### src/rtl/bist_pkg.sv
// Shared definitions for the FIFO BIST pattern generator and response checker:
// controller states, the walking-ones seed and the rotate helper.
package bist_pkg;

    typedef enum logic [1:0] {IDLE, RUN, DRAIN, DONE} bist_state_t;

    localparam int BIST_SEED = 1;

    // Rotate the low w bits of v left by one; bits above w are cleared.
    function automatic logic [63:0] rotl(input logic [63:0] v, input int w);
        logic [63:0] mask;
        mask = (w >= 64) ? '1 : ((64'd1 << w) - 64'd1);
        return ((v << 1) | (v >> (w - 1))) & mask;
    endfunction

endpackage

### src/rtl/bist_exp_gen.sv
// Expected-pattern ring register: reseeds on load, rotates left on advance.
module bist_exp_gen
    import bist_pkg::*;
#(
    parameter int WIDTH = 10
) (
    input  logic             i_clk,
    input  logic             i_rst_n,
    input  logic             i_load,
    input  logic             i_adv,
    output logic [WIDTH-1:0] o_exp
);
    logic [WIDTH-1:0] r_exp;

    always_ff @(posedge i_clk or negedge i_rst_n) begin
        if (!i_rst_n) begin
            r_exp <= WIDTH'(BIST_SEED);
        end else if (i_load) begin
            r_exp <= WIDTH'(BIST_SEED);
        end else if (i_adv) begin
            r_exp <= WIDTH'(rotl(64'(r_exp), WIDTH));
        end
    end

    assign o_exp = r_exp;

endmodule

### config.mk
export PLATFORM = ihp-sg13g2
export DESIGN_NAME = bist_exp_gen
export DESIGN_NICKNAME = d
export VERILOG_FILES = /design/src/rtl/bist_pkg.sv /design/src/rtl/bist_exp_gen.sv
export SDC_FILE = /design/constraint.sdc
export NUM_CORES = 1
export LEC_CHECK = 0
export BUFFER_PORTS_ARGS = -buffer_cell sg13g2_buf_2
export CAP_MARGIN = 15
export CORE_AREA = 18 18 81 84
export DETAILED_ROUTE_END_ITERATION = 8
export DIE_AREA = 0 0 99 102
export PLACE_DENSITY_LB_ADDON = 0.3
export SYNTH_ARGS = -nofsm -noshare
export SYNTH_HDL_FRONTEND = slang
export SYNTH_SLANG_ARGS = --single-unit
export TNS_END_PERCENT = 50
### constraint.sdc
create_clock -name i_clk -period 0.8 [get_ports i_clk]
set_input_delay 0.04 -clock i_clk [delete_from_list [all_inputs] [get_ports i_clk]]
set_output_delay 0.04 -clock i_clk [all_outputs]
set_load 0.02 [all_outputs]
### ihp-sg13g2_excerpts/config.mk
# Some lines of ihp-sg13g2/config.mk
# A value set with ?= is a default, which the design's own settings replace.
export DONT_USE_CELLS += \
sg13g2_lgcp_1 \
sg13g2_sighold \
sg13g2_slgcp_1 \
sg13g2_dfrbp_2
export MIN_ROUTING_LAYER    ?= Metal2
export MAX_ROUTING_LAYER    ?= Metal5
### ihp-sg13g2_excerpts/tech.lef
# Some lines of ihp-sg13g2/lef/sg13g2_tech.lef
LAYER Metal2
  TYPE ROUTING ;
  DIRECTION VERTICAL ;
  PITCH 0.48 ;
  WIDTH 0.20 ;
END Metal2
LAYER Metal3
  TYPE ROUTING ;
  DIRECTION HORIZONTAL ;
  PITCH 0.42 ;
  WIDTH 0.20 ;
END Metal3
LAYER Metal4
  TYPE ROUTING ;
  DIRECTION VERTICAL ;
  PITCH 0.48 ;
  WIDTH 0.20 ;
END Metal4
LAYER Metal5
  TYPE ROUTING ;
  DIRECTION HORIZONTAL ;
  PITCH 0.42 ;
  WIDTH 0.20 ;
END Metal5
# Some lines of ihp-sg13g2/lef/sg13g2_stdcell.lef
SITE CoreSite
  CLASS CORE ;
  SIZE 0.48 BY 3.78 ;
END CoreSite
### ihp-sg13g2_excerpts/setRC.tcl
# Some lines of ihp-sg13g2/setRC.tcl
# Resistance in kohm and capacitance in pF, per um of wire. Final timing uses extracted values instead.
set_layer_rc -layer Metal2 -resistance 2.53519E-03 -capacitance 1.69121E-04
set_layer_rc -layer Metal3 -resistance 1.54329E-03 -capacitance 1.82832E-04
set_layer_rc -layer Metal4 -resistance 6.31424E-04 -capacitance 1.66454E-04
set_layer_rc -layer Metal5 -resistance 6.84051E-04 -capacitance 8.57431E-05
set_wire_rc -signal -resistance 2.07259E-03 -capacitance 1.73072E-04
set_wire_rc -clock -resistance 2.48603E-03 -capacitance 1.44812E-04
### ihp-sg13g2_excerpts/cells.lib
/* Parts of the Liberty data used for synthesis and timing (excerpt, values as in the source). It
   holds, for a selection of cell families, the type with the most total area after synthesis. It
   also covers part of the worst setup path after layout. Delay tables are given for some arcs of
   that path, cut to the rows and columns near its slews and loads. The other tables are samples,
   cut to their first index points. Other cells, attributes and tables are omitted. */
/* ihp-sg13g2/lib/sg13g2_stdcell_typ_1p20V_25C.lib */
library (sg13g2_stdcell_typ_1p20V_25C) {
  delay_model : table_lookup;
  capacitive_load_unit (1,pf);
  leakage_power_unit : "1pW";
  time_unit : "1ns";
  voltage_unit : "1V";
  nom_temperature : 25;
  nom_voltage : 1.2;
  operating_conditions (sg13g2_stdcell_typ_1p20V_25C) {
    process : 1;
    temperature : 25;
    voltage : 1.2;
  }
  lu_table_template (TIMING_DELAY_7x7ds1) {
    variable_1 : input_net_transition;
    variable_2 : total_output_net_capacitance;
  }
  power_lut_template (passive_POWER_7x1ds1) {
    variable_1 : input_transition_time;
  }
  cell (sg13g2_a21oi_2) {
    area : 14.5152;
    cell_leakage_power : 228.946;
    pin (Y) {
      direction : "output";
      function : "!((A1*A2)+B1)";
      max_capacitance : 0.6;
    }
    pin (A1) {
      direction : "input";
      capacitance : 0.00581304;
    }
    pin (A2) {
      direction : "input";
      capacitance : 0.00608028;
    }
    pin (B1) {
      direction : "input";
      capacitance : 0.00564011;
    }
  }
  cell (sg13g2_buf_2) {
    area : 9.072;
    pin (X) {
      direction : "output";
      function : "A";
      max_capacitance : 0.6;
      timing () {
        related_pin : "A";
        timing_sense : positive_unate;
        timing_type : combinational;
        cell_fall (TIMING_DELAY_7x7ds1) {
          index_1 ("0.0186, 0.0966");
          index_2 ("0.001, 0.0468, 0.078");
          values ( \
            "0.0610477, 0.122568, 0.157706", \
            "0.0973287, 0.160149, 0.195372" \
          );
        }
      }
    }
    pin (A) {
      direction : "input";
      capacitance : 0.00261926;
    }
  }
  cell (sg13g2_buf_8) {
    area : 23.5872;
    cell_leakage_power : 692.69;
    pin (X) {
      direction : "output";
      function : "A";
      max_capacitance : 2.4;
    }
    pin (A) {
      direction : "input";
      capacitance : 0.00856578;
    }
  }
  cell (sg13g2_dfrbpq_1) {
    area : 48.9888;
    cell_leakage_power : 510.516;
    pin (Q) {
      direction : "output";
      function : "IQ";
      max_capacitance : 0.3;
      timing () {
        related_pin : "CLK";
        timing_sense : non_unate;
        timing_type : rising_edge;
        cell_rise (TIMING_DELAY_7x7ds1) {
          index_1 ("0.0186, 0.0966");
          index_2 ("0.001, 0.0234, 0.039");
          values ( \
            "0.156312, 0.221556, 0.264872", \
            "0.193883, 0.259702, 0.303134" \
          );
        }
      }
    }
    pin (CLK) {
      direction : "input";
      capacitance : 0.00276968;
      internal_power () {
        rise_power (passive_POWER_7x1ds1) {
          index_1 ("0.0186, 0.0966");
          values ( \
            "0.0110468, 0.0106605" \
          );
        }
      }
    }
    pin (D) {
      direction : "input";
      capacitance : 0.00141962;
    }
    pin (RESET_B) {
      direction : "input";
      capacitance : 0.00508666;
    }
    ff (IQ,IQN) {
      clear : "RESET_B'";
      clocked_on : "CLK";
      next_state : "D";
    }
  }
  cell (sg13g2_inv_1) {
    area : 5.4432;
    pin (Y) {
      direction : "output";
      function : "!(A)";
      max_capacitance : 0.3;
      timing () {
        related_pin : "A";
        timing_sense : negative_unate;
        timing_type : combinational;
        cell_fall (TIMING_DELAY_7x7ds1) {
          index_1 ("0.0186, 0.0966");
          index_2 ("0.001, 0.0234");
          values ( \
            "0.0198838, 0.0721482", \
            "0.0396842, 0.11785" \
          );
        }
      }
    }
    pin (A) {
      direction : "input";
      capacitance : 0.00286745;
    }
  }
  cell (sg13g2_nand2b_1) {
    area : 9.072;
    cell_leakage_power : 128.618;
    pin (Y) {
      direction : "output";
      function : "!(!A_N*B)";
      max_capacitance : 0.3;
    }
    pin (A_N) {
      direction : "input";
      capacitance : 0.00224218;
    }
    pin (B) {
      direction : "input";
      capacitance : 0.00302537;
    }
  }
  cell (sg13g2_nor3_2) {
    area : 16.3296;
    cell_leakage_power : 185.71;
    pin (Y) {
      direction : "output";
      function : "!(A+B+C)";
      max_capacitance : 0.6;
    }
    pin (A) {
      direction : "input";
      capacitance : 0.00575969;
    }
    pin (B) {
      direction : "input";
      capacitance : 0.0057518;
    }
    pin (C) {
      direction : "input";
      capacitance : 0.00557185;
    }
  }
}
# Use of the excerpt's cells after synthesis
[synth_cells_by_type] cell_type="dfrbpq_1" count=10 total_area_um2=489.9
[synth_cells_by_type] cell_type="a21oi_2" count=9 total_area_um2=130.6
[synth_cells_by_type] cell_type="nand2b_1" count=10 total_area_um2=90.7
[synth_cells_by_type] cell_type="buf_8" count=2 total_area_um2=47.2
[synth_cells_by_type] cell_type="nor3_2" count=1 total_area_um2=16.3
[synth_cells_by_type] cell_type="inv_1" count=1 total_area_um2=5.4
[synth_cells_by_type] cell_type="other types (4)" count=11 total_area_um2=88.9
[synth_cells_by_type] cell_type="total" count=44 total_area_um2=869.1

# Worst setup path after layout, arc by arc
# Loads are pin plus wire capacitance. Wire resistance can move a delay away from a plain table lookup.
[layout_path_start] kind="register -> output" launch_clk_at_ns=0.1577
[layout_arcs] cell_type="dfrbpq_1" pins="CLK -> Q" edges="rise -> rise" wire_delay_in_ns=0.0000 in_slew_ns=0.0579 fanout=3 load_cap_pF=0.0130 cell_delay_ns=0.2102
[layout_arcs] cell_type="inv_1" pins="A -> Y" edges="rise -> fall" wire_delay_in_ns=0.0001 in_slew_ns=0.0615 fanout=1 load_cap_pF=0.0034 cell_delay_ns=0.0377
[layout_arcs] cell_type="buf_2" pins="A -> X" edges="fall -> fall" wire_delay_in_ns=0.0000 in_slew_ns=0.0246 fanout=1 load_cap_pF=0.0221 cell_delay_ns=0.0920
[layout_path_end] arrival_time_ns=0.4981 required_ns=0.7600 setup_slack_ns=0.2619

==> results.toml <==
[die]
nWellTaps = 0
fp.coreArea_um2 = 4010
die_h_um = 102
die_w_um = 99
die_area_um2 = 10100
io_pins = 14
initial_core_util = 0.217
row_count = 17

[timing]
tightest_slew_ns = 0.128
maxSlewViolCount = 0
slew_headroom = 0.949
skew_ns = 0.000226
hold_viol_final = 0
rsz0062_at_grt = "no"
drv_fanout = 0
post-route-period-util = 0.673
min_period_ns = 0.538
setup_viol = 0
fmax_ghz = 1.86
tns_ns = 0

[cts]
clk_pin_slew_ns = 0.06
numClockSinks = 10
cts_hold_buf = 0
clock_path_buffers = 2
cts_setup_buffers = 0
post_cts_resized = 0
cts_buffers = 3
cts_tree = "done"
cts_root_buf = "buf_2"
cts_max_level = 1
clock_latency_ns = 0.16

[worst_setup_path]
crit_family = "flip-flops"
reg2reg_from = "o_exp[1]$_DFFE_PN0P_"
path_cells = "inv_1 > buf_2"
crit_buf_inv = 2
start_kind = "flop"
cp_data_arrival_time_ns = 0.50
cp_max_fo = 3
cp_slowest_stage_delay_ns = 0.21
worstPathRequired_ns = 0.76
crit_path_end_kind = "primary output"
startpoint = "o_exp[0]$_DFFE_PN1P_"
critical_path_class = "reg2out"
slowest_stage = "dfrbpq_1"

[synthesis]
syn_nets = 48
synthCells = 44
syn_area_per_cell_um2 = 19.8
yosys_warnings = 1
synth_top_area_cell = "dfrbpq_1"
synth_seq_cells = 10
synthTopCellsByArea = "dfrbpq_1 56%, a21oi_2 15%, nand2b_1 10%"
synth_top_area_frac = 0.564
synth.distinct_cells = 10
synth-main-ff-cell = "dfrbpq_1"
yosysSeqAreaShare = 0.564
syn-cell-area_um2 = 869
synth.top_cells.by_count = "10 x dfrbpq_1, 10 x nand2b_1, 9 x a21oi_2"

[grt]
grt_pass1_vias = 378
grt-ovfl-total = 0
grt_max_degree = 9
grt_first_pass_wirelength_um = 2280
grt_use_total = 0.0223
antenna_found_initial = 0

[final_layout]
fillers = 290
largest_register_ffs = 10
diodes = 0
drive_gt1_frac = 0.443
nets = 67
design_area_um2 = 983
area_growth_pct = 13.2

[routing]
ant_nets = 0
via_per_inst = 5.31
wl_per_cell_um = 23.3
drcViolationCount = 0
drt_iter0_markers = 14
wl_um = 1420
via_count = 324
firstDrtPassIters = 2

[run_status]
status = "completed"

[pwr]
leakage_uw = 0.191
power_density_nw_per_um2 = 940
design_power_total_uw = 924
peakVddDrop_v = 0.00217

[placement]
dp_hpwl_um = 1100
portBuffers = 13
dpl_cell_area_um2 = 956
finalWeightedCongestion = 0.495

[worst_hold_path]
worstHoldStart = "i_load"
hold_path_class = "in2reg"

[run]
maxCapViolations = 0
final cells by class:
| cell class | count | area, µm² | share of cell area |
|---|---|---|---|
| timing repair buffer | 17 | 149 | 0.151 |
| clock buffer | 3 | 27.2 | 0.0277 |
| multi-input combinational | 30 | 312 | 0.317 |
| inverter | 1 | 5.44 | 0.00554 |
| sequential | 10 | 490 | 0.498 |
per-stage QoR:
step                worst slack, ns  hold slack [ns]  utilization  std cells
floorplan                     0.303            0.137            -         44
global placement              0.241            0.234        0.238         58
detailed placement            0.224            0.235        0.238         58
CTS                           0.249           0.0582        0.245         61
global route                  0.209           0.0510        0.245         61
finish                        0.262           0.0605        0.245         61
layout by cell type, fill, tap and decap left out:
master / instances
a21oi_2: 9
and2_1: 1
buf_1: 3
buf_2: 17
dfrbpq_1: 10
inv_1: 1
nand2_1: 8
nand2b_1: 10
nor2_1: 1
nor3_2: 1
routing by layer:
| metal | wire length, µm | part of all wire | track usage | vias to the layer above |
|---|---|---|---|---|
| Metal5 | 0 | 0 | 0 | - |
| Metal4 | 10 | 0.0070 | 0 | 0 |
| Metal3 | 737 | 0.52 | 0.0435 | 2 |
| Metal2 | 673 | 0.47 | 0.0456 | 139 |
| Metal1 | - | - | - | 183 |
cells by family after synthesis:
kind of cell	Yosys count	synth area share
and+or+nand+nor	21	0.209
DFF	10	0.564
AOI/OAI and AO/OA	9	0.150
buffers and inverters	4	0.0772
where the power goes:
part | internal, µW | switching, µW
Sequential | 682 | 5.08
Clock | 74.7 | 103
Combinational | 25.5 | 34.1
final timing paths:
path,to,slack [ns],depth (start not counted)
max,o_exp[0],0.26,2
min,o_exp[9]$_DFFE_PN0P_,0.06,2
max reg2reg,o_exp[1]$_DFFE_PN0P_,0.32,2
min reg2reg,o_exp[5]$_DFFE_PN0P_,0.32,2
max in group asynchronous,o_exp[3]$_DFFE_PN0P_,0.51,2
min in group asynchronous,o_exp[4]$_DFFE_PN0P_,0.12,1
Note: power is estimated with default switching activity, not from simulation.
